[src/rtl/ctrl_rx_frame.sv]
// RS-485 control-link receiver: UART deserialiser plus command-frame parser driving fx write/read strobes.
// Latency: stop-bit sample to internal byte 1 cycle, SUM byte to fx strobe 1 cycle, fx_rd to rd_vld 2 cycles; no backpressure.
module ctrl_rx_frame #(
  parameter int CLK_DIV    = 434,
  parameter int TIMEOUT_US = 1000
) (
  input  logic        clk_sys,
  input  logic        rst,
  input  logic        pluse_us,
  input  logic        rx_ctrl,
  input  logic [7:0]  dev_id,
  output logic [15:0] fx_waddr,
  output logic        fx_wr,
  output logic [7:0]  fx_data,
  output logic [15:0] fx_raddr,
  output logic        fx_rd,
  input  logic [7:0]  fx_q,
  output logic        rd_vld,
  output logic [7:0]  rd_data,
  output logic        err_sum,
  output logic        err_frm,
  output logic        err_tmo
);

  localparam logic [15:0] DIV_FULL = 16'(CLK_DIV - 1);
  localparam logic [15:0] DIV_HALF = 16'(CLK_DIV / 2 - 1);
  localparam logic [15:0] TMO      = 16'(TIMEOUT_US);

  typedef enum logic [1:0] {U_IDLE, U_START, U_DATA, U_STOP} ustate_t;
  typedef enum logic [2:0] {P_IDLE, P_DEV, P_CMD, P_AH, P_AL, P_DAT, P_SUM, P_EXEC} pstate_t;

  ustate_t     ust;
  logic        rx_m, rx_s, rx_d;
  logic [15:0] bit_cnt;
  logic [2:0]  bit_idx;
  logic [7:0]  shreg;
  logic        byte_vld;

  always_ff @(posedge clk_sys) begin
    if (rst) begin
      rx_m     <= 1'b1;
      rx_s     <= 1'b1;
      rx_d     <= 1'b1;
      ust      <= U_IDLE;
      bit_cnt  <= '0;
      bit_idx  <= '0;
      shreg    <= '0;
      byte_vld <= 1'b0;
      err_frm  <= 1'b0;
    end else begin
      rx_m     <= rx_ctrl;
      rx_s     <= rx_m;
      rx_d     <= rx_s;
      byte_vld <= 1'b0;
      err_frm  <= 1'b0;
      case (ust)
        U_IDLE: if (rx_d && !rx_s) begin
          ust     <= U_START;
          bit_cnt <= '0;
        end
        U_START: if (bit_cnt == DIV_HALF) begin
          bit_cnt <= '0;
          bit_idx <= '0;
          // A high line at mid-start is a glitch, not a byte.
          ust     <= rx_s ? U_IDLE : U_DATA;
        end else begin
          bit_cnt <= bit_cnt + 16'd1;
        end
        U_DATA: if (bit_cnt == DIV_FULL) begin
          bit_cnt <= '0;
          shreg   <= {rx_s, shreg[7:1]};
          bit_idx <= bit_idx + 3'd1;
          if (bit_idx == 3'd7) ust <= U_STOP;
        end else begin
          bit_cnt <= bit_cnt + 16'd1;
        end
        U_STOP: if (bit_cnt == DIV_FULL) begin
          bit_cnt <= '0;
          ust     <= U_IDLE;
          if (rx_s) byte_vld <= 1'b1;
          else      err_frm  <= 1'b1;
        end else begin
          bit_cnt <= bit_cnt + 16'd1;
        end
      endcase
    end
  end

  pstate_t     pst;
  logic        wr, dev_hit, dev_bc, rd_pend;
  logic [7:0]  ah, al, dat, sum;
  logic [15:0] tmo_cnt;
  logic        mine;

  // Broadcast only qualifies writes, and wr is known only after CMD.
  assign mine = dev_hit || (dev_bc && wr);

  always_ff @(posedge clk_sys) begin
    if (rst) begin
      pst      <= P_IDLE;
      wr       <= 1'b0;
      dev_hit  <= 1'b0;
      dev_bc   <= 1'b0;
      ah       <= '0;
      al       <= '0;
      dat      <= '0;
      sum      <= '0;
      tmo_cnt  <= '0;
      rd_pend  <= 1'b0;
      fx_waddr <= '0;
      fx_wr    <= 1'b0;
      fx_data  <= '0;
      fx_raddr <= '0;
      fx_rd    <= 1'b0;
      rd_vld   <= 1'b0;
      rd_data  <= '0;
      err_sum  <= 1'b0;
      err_tmo  <= 1'b0;
    end else begin
      fx_wr   <= 1'b0;
      fx_rd   <= 1'b0;
      err_sum <= 1'b0;
      err_tmo <= 1'b0;
      rd_pend <= fx_rd;
      rd_vld  <= rd_pend;
      if (rd_pend) rd_data <= fx_q;

      if (byte_vld || pst == P_IDLE) tmo_cnt <= '0;
      else if (pluse_us && tmo_cnt != 16'hFFFF) tmo_cnt <= tmo_cnt + 16'd1;

      if (err_frm) begin
        pst <= P_IDLE;
      end else if (byte_vld) begin
        sum <= sum + shreg;
        case (pst)
          P_IDLE: if (shreg == 8'hA5) begin
            pst <= P_DEV;
            sum <= '0;
          end
          P_DEV: begin
            dev_hit <= (shreg == dev_id);
            dev_bc  <= (shreg == 8'hFF);
            pst     <= P_CMD;
          end
          P_CMD: begin
            if (shreg == 8'h01) begin
              wr  <= 1'b1;
              pst <= P_AH;
            end else if (shreg == 8'h02) begin
              wr  <= 1'b0;
              pst <= P_AH;
            end else begin
              pst <= P_IDLE;
            end
          end
          P_AH: begin
            ah  <= shreg;
            pst <= P_AL;
          end
          P_AL: begin
            al  <= shreg;
            pst <= wr ? P_DAT : P_SUM;
          end
          P_DAT: begin
            dat <= shreg;
            pst <= P_SUM;
          end
          P_SUM: begin
            if (shreg != sum) begin
              err_sum <= 1'b1;
              pst     <= P_IDLE;
            end else if (mine) begin
              pst <= P_EXEC;
              if (wr) begin
                fx_wr    <= 1'b1;
                fx_waddr <= {ah, al};
                fx_data  <= dat;
              end else begin
                fx_rd    <= 1'b1;
                fx_raddr <= {ah, al};
              end
            end else begin
              pst <= P_IDLE;
            end
          end
          P_EXEC: pst <= P_IDLE;
        endcase
      end else if (pst == P_EXEC) begin
        pst <= P_IDLE;
      end else if (pst != P_IDLE && tmo_cnt >= TMO) begin
        err_tmo <= 1'b1;
        pst     <= P_IDLE;
      end
    end
  end

endmodule
[config.mk]
export PLATFORM = ihp-sg13g2
export DESIGN_NAME = ctrl_rx_frame
export DESIGN_NICKNAME = d
export VERILOG_FILES = /design/src/rtl/ctrl_rx_frame.sv
export SDC_FILE = /design/constraint.sdc
export NUM_CORES = 1
export LEC_CHECK = 0
export BUFFER_PORTS_ARGS = -buffer_cell sg13g2_buf_2
export CAP_MARGIN = 25
export CORE_MARGIN = 25
export CORE_UTILIZATION = 55
export CTS_CLUSTER_DIAMETER = 80
export DETAILED_ROUTE_END_ITERATION = 16
export HOLD_SLACK_MARGIN = 0.06
export PLACE_DENSITY = 0.86
export SYNTH_ARGS = -nofsm -noshare
export SYNTH_HDL_FRONTEND = slang
export SYNTH_SLANG_ARGS = --single-unit
[constraint.sdc]
create_clock -name clk_sys -period 1.57 [get_ports clk_sys]
set_input_delay 0.314 -clock clk_sys [delete_from_list [all_inputs] [get_ports clk_sys]]
set_output_delay 0.314 -clock clk_sys [all_outputs]
set_load 0.03 [all_outputs]
### Word-level counts from Yosys, hierarchy flattened

Cells that the tools add are included.

| word-level totals | value |
|---|---|
| register bits after elaboration | 142 |
| input bits | 20 |
| output and inout bits | 54 |
| word-level logic and storage cells | 133 |

| cells by class | value |
|---|---|
| $add $sub $neg | 4 |
| magnitude comparators | 1 |
| eq/ne operators | 26 |
| muxes and demuxes | 34 |
| bitwise operators | 8 |
| reductions and logical operators | 32 |

Operators by type and width:

| operator | count |
|---|---|
| two-way mux 16 bit | 3 |
| case mux 16 bit (3 select lines) | 1 |
| adder 16 x 1 -> 16 bit, second input constant | 2 |
| two-way mux 3 bit | 8 |
| case mux 3 bit (8 select lines) | 1 |
| two-way mux 2 bit | 9 |
| == test 16 x 8 -> 1 bit, second input constant | 1 |
| == test 16 x 9 -> 1 bit, second input constant | 1 |
| == test 8 bit, second input constant | 2 |
| greater-or-equal comparator 16 x 10 -> 1 bit, second input constant | 1 |
| two-way mux 8 bit | 2 |
| != test 16 bit, second input constant | 1 |
| == test 3 bit, second input constant | 5 |
| AND reduction 3 bit | 5 |
| AND reduction 6 bit | 2 |
| != test 2 bit, second input constant | 5 |
| adder 8 bit | 1 |
| == test 8 x 1 -> 1 bit, second input constant | 1 |
| == test 8 x 2 -> 1 bit, second input constant | 1 |
| == test 8 bit | 1 |
| two-way mux 1 bit | 8 |
| != test 8 bit | 1 |
| NOT 1 bit | 8 |
| case mux 2 bit (4 select lines) | 1 |
| 21 further kinds | 34 |

### Logic depth before layout (Yosys ltp)

Gate-level depths: netlist of run 1.

| logic depth | value |
|---|---|
| depth after elaboration | 6 |
| mapped depth | 10 |
| mapped depth without buffers | 7 |

### Worst setup path before layout of run 1

OpenSTA, ideal clock, no wires.

| timing | value |
|---|---|
| kind | register -> register |
| start point | register sum[5] |
| end point | register fx_data[5] |
| arrival | 1.217 ns |
| path slack | 0.229 ns |
| stages on the path, launching flop included | 11 |
| path buffers | 3 |
| period minus slack after synthesis | 1.341 ns |
| cells stage by stage | dfrbpq_1 -> buf_8 -> xor2_1 -> nor4_2 -> nand3_1 -> nor2_1 -> nand2_1 -> buf_4 -> buf_8 -> mux2_1 -> nor2b_1 |

| on the way | value |
|---|---|
| cells in the longest elaborated chain, start to end | 3 |

RTL lines:

| element | line | text |
|---|---|---|
| start, declared | 91 | `logic [7:0] ah, al, dat, sum;` |
| start signal, assigned | 134 | `sum <= sum + shreg;` |
| != test 8 bit | 169 | `if (shreg != sum) begin` |
| NOT 1 bit (no line) | - |  |
| AND reduction 6 bit (no line) | - |  |
| end signal, assigned | 177 | `fx_data <= dat;` |
| end, declared | 14 | `output logic [7:0] fx_data,` |

No other way between the ends.
A chain may end at the register's enable or synchronous reset.

### Worst setup path in the final report of run 1

| timing | value |
|---|---|
| start point | register shreg[1] |
| end point | register sum[6] |

| on the way | value |
|---|---|
| cells in the longest elaborated chain, start to end | 3 |

RTL lines:

| element | line | text |
|---|---|---|
| start, declared | 36 | `logic [7:0] shreg;` |
| start signal, assigned | 71 | `shreg <= {rx_s, shreg[7:1]};` |
| adder 8 bit / == test 8 bit (equally long branches) | 134, 136 |  |
| two-way mux 8 bit | 136 | `P_IDLE: if (shreg == 8'hA5) begin` |
| two-way mux 8 bit * | 135 | `case (pst)` |

Mark *: on every way between the ends. The rest lies on a longest branch, timed or not.

==> flow_summary_export.csv, run 1 <==
group,metric,value,unit
global_routing,grt_max_degree,17,
logic_synthesis,syn_avg_cell_area,16.91,um2
hold_path,min_path_cells,2,
logic_synthesis,syn_inst,801,
routing,vias_per_cell,5.668,
global_routing,grt_overflow,0,
die,io_pins,74,
logic_synthesis,ys_warn_count,1,
die,die_y,206.9,um
critical_path,ff2ff_path_depth,8,
final_layout,diodes,0,
hold_path,hold_path.class,"input port to flip-flop",
die,tap_cells,0,
clock_tree,clockBufferDepth,3,
sta,skew,0.01484,ns
pwr,p_total,9.502,mW
run,maxCapViolCount,0,
die,start_util,56.02,%
critical_path,path_class,"flip-flop to flip-flop",
logic_synthesis,synth_top_cells_by_area,"dfrbpq_1, nand2_1, a21oi_1, mux2_1, nor2_1",
clock_tree,clkSinkCount,142,
clock_tree,cts.hold.buffers_added,0,
logic_synthesis,synthDistinctLibCells,34,
outcome,violations,"fanout limit",
pwr,p_leak,564.6,nW
routing,ant_nets,0,
logic_synthesis,yosysSeqAreaShare,51.37,%
logic_synthesis,synth_seq_cells,142,
global_routing,antenna_found_initial,0,
sta,fmax,658.9,MHz
clock_tree,cts_made_buffers,49,
global_routing,grt_pass1_wl,41200,um
sta,drv_fanout,1,
die,die-area,42810,um2
logic_synthesis,synth_area_leader_cell,"dfrbpq_1",
routing,drc,0,
pwr,p_int,8.030,mW
routing,drt-total-wl,26020,um
pwr,combPwrFrac,2.3,%
die,die_w,206.9,um
die,core,24180,um2
sta,hold_viol,0,
pwr,ir_drop,0.01409,V
final_layout,mostFrequentLayoutCells,"dfrbpq_1, tiehi, nand2_1",
sta,slew_violations,0,
place,place_congestion,0.5495,
routing,drtIter0Drc,346,
clock_tree,clk_pin_slew,0.03,ns
pwr,power_density,564.8,nW/um2
global_routing,grt.total_usage,8.294,%
die,row_count,41,
clock_tree,htree_levels,5,
final_layout,area_growth,24.22,%
final_layout,fill_cells,1115,
pwr,p_sw,1.471,mW
logic_synthesis,syn-cell-area,13540,um2
sta,fin_ws,0.05227,ns
routing,wire_per_inst,23.68,um
sta,tightestPinTransition,0.3101,ns
place,dp_cells,1034,
logic_synthesis,synth.top_cell.area_share,51.37,%
sta,setup_viol,0,
critical_path,critical_path_arrival,1.77,ns
outcome,status,"finished with violations",
critical_path,crit_required,1.82,ns
critical_path,crit_fanout,7,
pwr,p_sw_share,15.48,%
routing,dr_total_vias,6229,
pwr,clockPowerShare,45.7,%
global_routing,grt_pass1_vias,6145,
sta,fin_crit_sh,96.67,%
final_layout,stdcell_count,1099,
sta,period_minus_slack,1.518,ns
final_layout,drive_gt1_share,15.47,%
place,hpwl,19000,um
routing,drt-pass1-iter-count,4,
clock_tree,cts_tree,"done",
place,place_ws,0.03151,ns
final_layout,nets,1107,
pwr,p_seq_share,51.9,%
sta,max_slew_margin,87.63,%
place,port_buffers,73,
critical_path,worstSetupEndpointType,"flip-flop",
logic_synthesis,ys.flop_type,"dfrbpq_1",
critical_path,crit_path_start_kind,"flip-flop",
clock_tree,root_buffer,"buf_8",
clock_tree,clk_latency,0.38,ns
[logic make-up after synthesis]
group           count (synthesis)  share of synthesized area, %
flops                         142                         51.37
other cells                     1                       0.05359
xor+xnor                       43                         4.609
mux                            31                         4.153
compound gates                123                         8.962
buf+inv                        84                         5.761
simple gates                  377                         25.09
[through the flow]
stage	util, %	hold slack (ns)	instance area [um2]	setup TNS [ns]
4_1_cts	69.41	0.09258	16780	0
3_3_place_gp	62.87	0.2604	15200	0
5_1_grt	69.58	0.06872	16820	-0.004567
3_5_place_dp	62.87	0.2735	15200	0
2_1_floorplan	-	0.2665	14570	0
6_report	69.58	0.1153	16820	0
[critical path, cell delays in order (launching register included)]
cell and delay [ns]:
dfrbpq_1 0.23, buf_1 0.18, nor4_1 0.19, nor2b_1 0.18, and2_2 0.19, nand2b_1 0.17
nor4_1 0.08, o21ai_1 0.10, nand3b_1 0.08
[cell usage after synthesis (23+ instances only)]
cell      count
dfrbpq_1    142
nand2_1      94
a21oi_1      73
nor2_1       58
nand2b_1     43
buf_1        35
mux2_1       31
nor2b_1      28
xor2_1       28
o21ai_1      27
nor3_1       24
and2_1       23
[per-layer routing]
| layer | track usage [%] | wire length, um | share of wire, % | up-vias |
|---|---|---|---|---|
| Metal4 | 0.2081 | 880 | 3.4 | 2 |
| Metal2 | 22.90 | 15020 | 58 | 2794 |
| Metal1 | - | - | - | 3253 |
| Metal3 | 11.40 | 10110 | 39 | 180 |
| Metal5 | 0 | 4 | 0.015 | - |
[registers in the layout (all words and copies together), names as in the netlist, 2 cells and up]
signal / flops
bit_cnt: 16
ah: 8
fx_data: 8
rd_data: 8
fx_waddr: 16
pst: 3
ust: 2
tmo_cnt: 16
al: 8
dat: 8
sum: 8
bit_idx: 3
fx_raddr: 16
shreg: 8
[power by group through the flow]
| stage | logic (mW) | clock network, mW | registers, mW |
|---|---|---|---|
| 6_report | 0.223 | 4.34 | 4.93 |
| 4_1_cts | 0.213 | 4.38 | 4.93 |
| 5_1_grt | 0.252 | 4.57 | 4.93 |
| 2_1_floorplan | 0.165 | 0 | 4.96 |
| 3_5_place_dp | 0.211 | 0 | 4.97 |
| 3_3_place_gp | 0.209 | 0 | 4.97 |
[layout make-up]
| type | count | area (um2) | area share, % |
|---|---|---|---|
| multi-input combinational | 574 | 5822 | 34.61 |
| tie | 142 | 1031 | 6.126 |
| timing repair buffer | 157 | 1319 | 7.841 |
| clock buffer | 49 | 1504 | 8.941 |
| sequential | 142 | 6956 | 41.35 |
| inverter | 21 | 114.3 | 0.6795 |
| clock inverter | 14 | 76.20 | 0.4530 |
[repair_timing]
item,in CTS,in global routing
resized for setup,0,6
setup buffers,0,2
setup endpoints to repair,0,17
[worst paths after layout]
| check | startpoint | end | slack, ns |
|---|---|---|---|
| setup / recovery | shreg[1] | sum[6] | 0.05 |
| hold / removal | rx_ctrl | rx_m | 0.12 |
| setup reg to reg | shreg[1] | sum[6] | 0.05 |
| hold reg to reg | rx_m | rx_s | 0.29 |
Note: power is estimated with default switching activity, not from simulation.
==> run 2, diff against run 1 <==
Settings changed: ABC_AREA from default to 1, PLACE_DENSITY 0.86 to 0.87.
==> run 2 against run 1 <==
Net effect: the flow finishes with violations (fanout limit, setup timing); global-route usage about the same; via count increased by 0.34%; clock-buffer cell count unchanged; sequential power rose by 1%; critical path type unchanged; largest power group unchanged.
==> flow_summary_export.csv, run 2 <==
group,metric,value,unit
outcome,status,"finished with violations",
outcome,violations,"fanout limit, setup timing",
global_routing,grt_pass1_wl,38350,um
sta,fin_crit_sh,100.3,%
final_layout,layout_commonest_cell,"tiehi",
run,maxCapViolCount,0,
critical_path,critical_path_arrival,1.82,ns
global_routing,grt_max_degree,17,
critical_path,ff2ff_setup_slack,-0.005,ns
pwr,power_density,613.4,nW/um2
logic_synthesis,syn_inst,749,
critical_path,crit_required,1.81,ns
logic_synthesis,yosys-top-cells-count,"dfrbpq_1, a21oi_1, inv_1",
routing,drt-total-wl,25480,um
routing,wire_per_inst,23.59,um
die,io_pins,74,
sta,fin_ws,-0.004847,ns
sta,setup_viol,1,
logic_synthesis,synth.top_cell.area_share,56.49,%
sta,period_minus_slack,1.575,ns
routing,ant_nets,0,
die,die-area,39850,um2
sta,max_slew_margin,88.84,%
critical_path,critPathBufInv,7,
pwr,p_total,9.754,mW
sta,slew_violations,0,
clock_tree,cts.hold.buffers_added,0,
final_layout,nets,1088,
place,port_buffers,73,
critical_path,ff2ff_path_depth,15,
pwr,ir_drop,0.008102,V
logic_synthesis,synth_top_cells_by_area,"dfrbpq_1, a21oi_1, o21ai_1, nand2_1, inv_1",
sta,tightestPinTransition,0.2799,ns
routing,drtIter0Drc,443,
hold_path,hold_start,"fx_q[7]",
critical_path,startpoint,"sum[1]",
critical_path,critical_path.cell_chain,"nand2b_2, nand2_2, inv_2, nor4_2, nand2_2, nor3_2, buf_1, buf_1, buf_1, buf_1, buf_1, buf_1, nor3_1, nand2b_1, a21oi_1",
clock_tree,clockBufferDepth,3,
final_layout,drive_gt1_share,15.65,%
sta,fmax,635.0,MHz
logic_synthesis,synthDistinctLibCells,32,
critical_path,r2r-end,"pst[2]",
die,start_util,56.14,%
place,dp_cells,987,
routing,vias_per_cell,5.787,
critical_path,path_class,"flip-flop to flip-flop",
logic_synthesis,syn-cell-area,12310,um2
clock_tree,cts_tree,"done",
final_layout,fin_util,72.50,%
critical_path,critPathTopFamily,"simple AND/OR/NAND/NOR gates",
clock_tree,htree_levels,5,
logic_synthesis,synth_area_leader_cell,"dfrbpq_1",
die,tap_cells,0,
hold_path,holdPathEnd,"rd_data[7]",
critical_path,cp_slowest_cell,"dfrbpq_2",
place,placed_cell_area,13990,um2
sta,rsz0062_at_grt,"true",
final_layout,area_growth,29.14,%
die,core,21940,um2
clock_tree,clk_pin_slew,0.03,ns
die,die_w,199.6,um
sta,skew,0.008330,ns
clock_tree,clk_latency,0.37,ns
die,row_count,39,
global_routing,grt_overflow,0,
sta,drv_fanout,1,
logic_synthesis,synth_seq_cells,142,
logic_synthesis,yosysMostFrequentCell,"dfrbpq_1",
hold_path,min_path_cells,3,
logic_synthesis,syn_avg_cell_area,16.44,um2
logic_synthesis,ys.flop_type,"dfrbpq_1",
clock_tree,cts_made_buffers,49,
clock_tree,root_buffer,"buf_8",
global_routing,grt.total_usage,8.323,%
critical_path,crit_path_start_kind,"flip-flop",
critical_path,crit_fanout,3,
logic_synthesis,yosysSeqAreaShare,56.49,%
hold_path,hold_path.class,"input port to flip-flop",
final_layout,stdcell_count,1080,
place,place_congestion,0.5296,
critical_path,worstSetupEndpointType,"flip-flop",
die,die_y,199.6,um
logic_synthesis,ys_warn_count,1,
final_layout,fin_area,15900,um2
critical_path,cpMostUsedCell,"buf_1",
final_layout,mostFrequentLayoutCells,"tiehi, dfrbpq_1, inv_1",
global_routing,grt_pass1_vias,5808,
critical_path,critPathMaxStageDelay,0.19,ns
final_layout,multi_input_area,4333,um2
final_layout,fill_cells,897,
pwr,p_leak,499.8,nW
global_routing,antenna_found_initial,0,
routing,drt-pass1-iter-count,4,
place,hpwl,16800,um
clock_tree,clkSinkCount,142,
critical_path,reg2reg_from,"sum[1]",
final_layout,diodes,0,
final_layout,regArea,6967,um2
routing,dr_total_vias,6250,
sta,hold_viol,0,
routing,drc,0,
## run 2: cell types whose count changed after synthesis, sizes merged, moves of 20 or more
cell,delta
a21oi,+25
buf,-20
inv,+75
mux2,-31
nand2,-34
nand2b,-30
o21ai,+66
## run 2: per-stage QoR
| stage | setup WS, ns | setup TNS (ns) | hold slack (ns) |
|---|---|---|---|
| finish | -0.004847 | -0.004847 | 0.1107 |
| global route | -0.1127 | -1.094 | 0.08085 |
| CTS | 0.02881 | 0 | 0.08408 |
| detailed placement | 0.05740 | 0 | 0.2667 |
| global placement | 0.1288 | 0 | 0.2590 |
| floorplan | 0.2523 | 0 | 0.2526 |
## run 2: power breakdown
group / internal (mW) / switching [mW]
clock: 3.04 / 1.31
combinational: 0.131 / 0.292
sequential: 4.95 / 0.0224
## run 2: layer usage
layer / vias up / wire (um) / global-route usage [%]
Metal1: 3129 / - / -
Metal2: 2791 / 13620 / 22.14
Metal3: 315 / 10220 / 12.13
Metal4: 15 / 1534 / 0.1685
Metal5: - / 105 / 0
## run 2: final cells by class
cell class,count,area share (%)
Timing Repair Buffer,170,9.184
Inverter,96,3.343
Clock buffer,49,9.458
Clock inverter,14,0.4792
Sequential cell,142,43.81
Multi-Input combinational cell,467,27.24
Tie cell,142,6.480
## run 2: cell families (layout without fill, tap and decap cells)
kind of cell / Yosys count / count (layout) / synth area share [%]
buffers and inverters: 139 / 329 / 8.561
DFF: 142 / 142 / 56.49
AOI/OAI and AO/OA: 219 / 219 / 16.74
other: 1 / 142 / 0.05894
and+or+nand+nor: 231 / 231 / 16.15
xor gates and xnor gates: 17 / 17 / 2.004
## run 2: worst max path at each step
| stage | end | slack [ns] | cells after the start |
|---|---|---|---|
| after global placement | fx_raddr[11] | 0.13 | 9 |
| after detailed placement | fx_raddr[13] | 0.06 | 12 |
| after global routing | pst[2] | -0.11 | 15 |
| final | pst[2] | -0.005 | 15 |
| after floorplan | fx_waddr[0] | 0.25 | 11 |
| after CTS | fx_data[5] | 0.03 | 10 |
## run 2: repair_timing
action                                  in CTS  in global routing
setup buffers                                0                 30
gates resized for setup                      2                 28
cloned                                       0                  0
endpoints found under the setup margin       2                 40
pin swaps                                    0                 14
## run 2: worst reg2reg max path: stages, from the launching register on
cell      delay (ns)
dfrbpq_2        0.19
nand2b_2        0.11
nand2_2         0.05
inv_2           0.03
nor4_2          0.14
nand2_2         0.09
nor3_2          0.16
buf_1           0.11
buf_1           0.07
buf_1           0.08
buf_1           0.09
buf_1           0.08
buf_1           0.07
nor3_1          0.04
nand2b_1        0.09
a21oi_1         0.06
==> run 3, diff against run 2 <==
Settings changed: CTS_BUF_LIST from default to sg13g2_buf_4 sg13g2_buf_8.
==> run 3 against run 2 <==
Net effect: the flow finishes with violations (fanout limit); cell area decreased by 3.4%; sequential share of layout area increased by 1.5 points; global-route usage decreased by 0.49 points; critical path depth decreased by 5.
==> flow_summary_export.csv, run 3 (synthesis gave the netlist of run 2 again) <==
group,metric,value,unit
routing,drt-pass1-iter-count,5,
place,hpwl,16800,um
clock_tree,clk_pin_slew,0.03,ns
pwr,p_total,8.871,mW
final_layout,diodes,0,
clock_tree,clockBufferDepth,3,
die,start_util,56.14,%
final_layout,area_growth,24.72,%
sta,setup_viol,0,
die,die_y,199.6,um
critical_path,crit_path_start_kind,"flip-flop",
sta,fmax,675.0,MHz
critical_path,worstSetupEndpointType,"flip-flop",
sta,max_slew_margin,89.32,%
clock_tree,clkSinkCount,142,
die,io_pins,74,
sta,fin_crit_sh,94.36,%
outcome,violations,"fanout limit",
routing,dr_wl_metal3,9633,um
sta,drv_fanout,1,
sta,hold_viol,0,
sta,skew,0.009427,ns
place,port_buffers,73,
place,place_congestion,0.5296,
die,core,21940,um2
global_routing,grt_pass1_wl,36400,um
final_layout,mostFrequentLayoutCells,"dfrbpq_1, tiehi, inv_1",
clock_tree,clk_latency,0.31,ns
routing,drt-metal2-wl,12920,um
critical_path,cpMostUsedCell,"nand2_2",
clock_tree,cts_tree,"done",
global_routing,grt_max_degree,17,
routing,metal4_length,763,um
hold_path,hold_path.class,"input port to flip-flop",
die,die-area,39850,um2
routing,drtIter0Drc,384,
die,row_count,39,
global_routing,use_metal3,11.61,%
clock_tree,htree_levels,5,
critical_path,cp_slowest_cell,"dfrbpq_1",
global_routing,metal4_usage,0.05617,%
outcome,status,"finished with violations",
final_layout,drive_gt1_share,14.77,%
routing,ant_nets,0,
clock_tree,cts_made_buffers,49,
routing,wire_per_inst,21.96,um
pwr,ir_drop,0.006114,V
clock_tree,root_buffer,"buf_8",
global_routing,grt_overflow,0,
sta,period_minus_slack,1.482,ns
die,tap_cells,0,
sta,tightestPinTransition,0.2677,ns
global_routing,grt_busiest_layer,"Metal2",
run,maxCapViolCount,0,
die,die_w,199.6,um
critical_path,critical_path_arrival,1.66,ns
critical_path,path_class,"flip-flop to flip-flop",
global_routing,grt.total_usage,7.830,%
sta,rsz0062_at_grt,"true",
pwr,p_leak,508.2,nW
final_layout,nets,1071,
routing,dr_total_vias,5895,
critical_path,crit_required,1.74,ns
final_layout,stdcell_count,1063,
critical_path,crit_fanout,8,
routing,vias_per_cell,5.546,
place,dp_cells,987,
critical_path,critPathBufInv,2,
global_routing,grt_pass1_vias,5695,
global_routing,antenna_found_initial,0,
critical_path,critPathMaxStageDelay,0.19,ns
critical_path,critPathTopFamily,"simple AND/OR/NAND/NOR gates",
routing,drt-total-wl,23340,um
routing,drc,0,
global_routing,grtUsagemetal2,20.68,%
pwr,power_density,577.5,nW/um2
final_layout,fill_cells,986,
critical_path,critical_path.cell_chain,"xnor2_1, inv_2, nor4_2, nand2_2, nor3_2, nand2_2, nor2_2, buf_2, o21ai_1, a21oi_1",
sta,slew_violations,0,
==> run 3: tightest hold or removal path, cell delays in order <==
cell and delay, ns:
buf_2 0.06, inv_1 0.03, a21oi_1 0.04
==> run 3: final cells by class <==
type	instances	area, um2	share of cell area [%]
multi-input cells	467	4311	28.07
inverters	96	529.8	3.449
flip-flops and latches	142	6956	45.29
clock buffers	49	1156	7.525
tie cells	142	1031	6.710
repair buffers	153	1299	8.458
clock inverters	14	76.20	0.4962
==> run 3: repair_timing <==
action | 4_1_cts | 5_1_grt
gates resized for setup | 0 | 16
hold endpoints to repair | 0 | 0
hold buffers | 0 | 0
setup buffers | 0 | 13
endpoints found under the setup margin | 0 | 38
==> run 3: worst paths after layout <==
kind | startpoint | slack [ns] | cells after the start | endpoint
min reg2reg | rx_m | 0.27 | 1 | rx_s
min | fx_q[7] | 0.18 | 3 | rd_data[7]
max reg2reg | shreg[7] | 0.09 | 10 | fx_raddr[10]
max | shreg[7] | 0.09 | 10 | fx_raddr[10]
==> run 3: report_power, final <==
part | switching, mW | internal, mW
combinational | 0.294 | 0.131
clock | 1.17 | 2.31
sequential | 0.0220 | 4.95
==> run 3: per-layer routing <==
| layer | part of all wire (%) | up-vias |
|---|---|---|
| Metal1 | - | 3096 |
| Metal4 | 3.3 | 4 |
| Metal5 | 0.12 | - |
| Metal2 | 55 | 2623 |
| Metal3 | 41 | 172 |
==> run 3: per-stage QoR <==
stage / setup TNS [ns] / cell area (um2) / worst slack (ns) / hold slack, ns / utilization [%]
floorplan: 0 / 13340 / 0.2523 / 0.2526 / -
global placement: 0 / 13990 / 0.1288 / 0.2590 / 63.76
detailed placement: 0 / 13990 / 0.05740 / 0.2667 / 63.76
CTS: 0 / 15220 / 0.05037 / 0.1568 / 69.37
global route: -0.2658 / 15360 / -0.03525 / 0.1487 / 70.02
finish: 0 / 15360 / 0.08848 / 0.1755 / 70.02
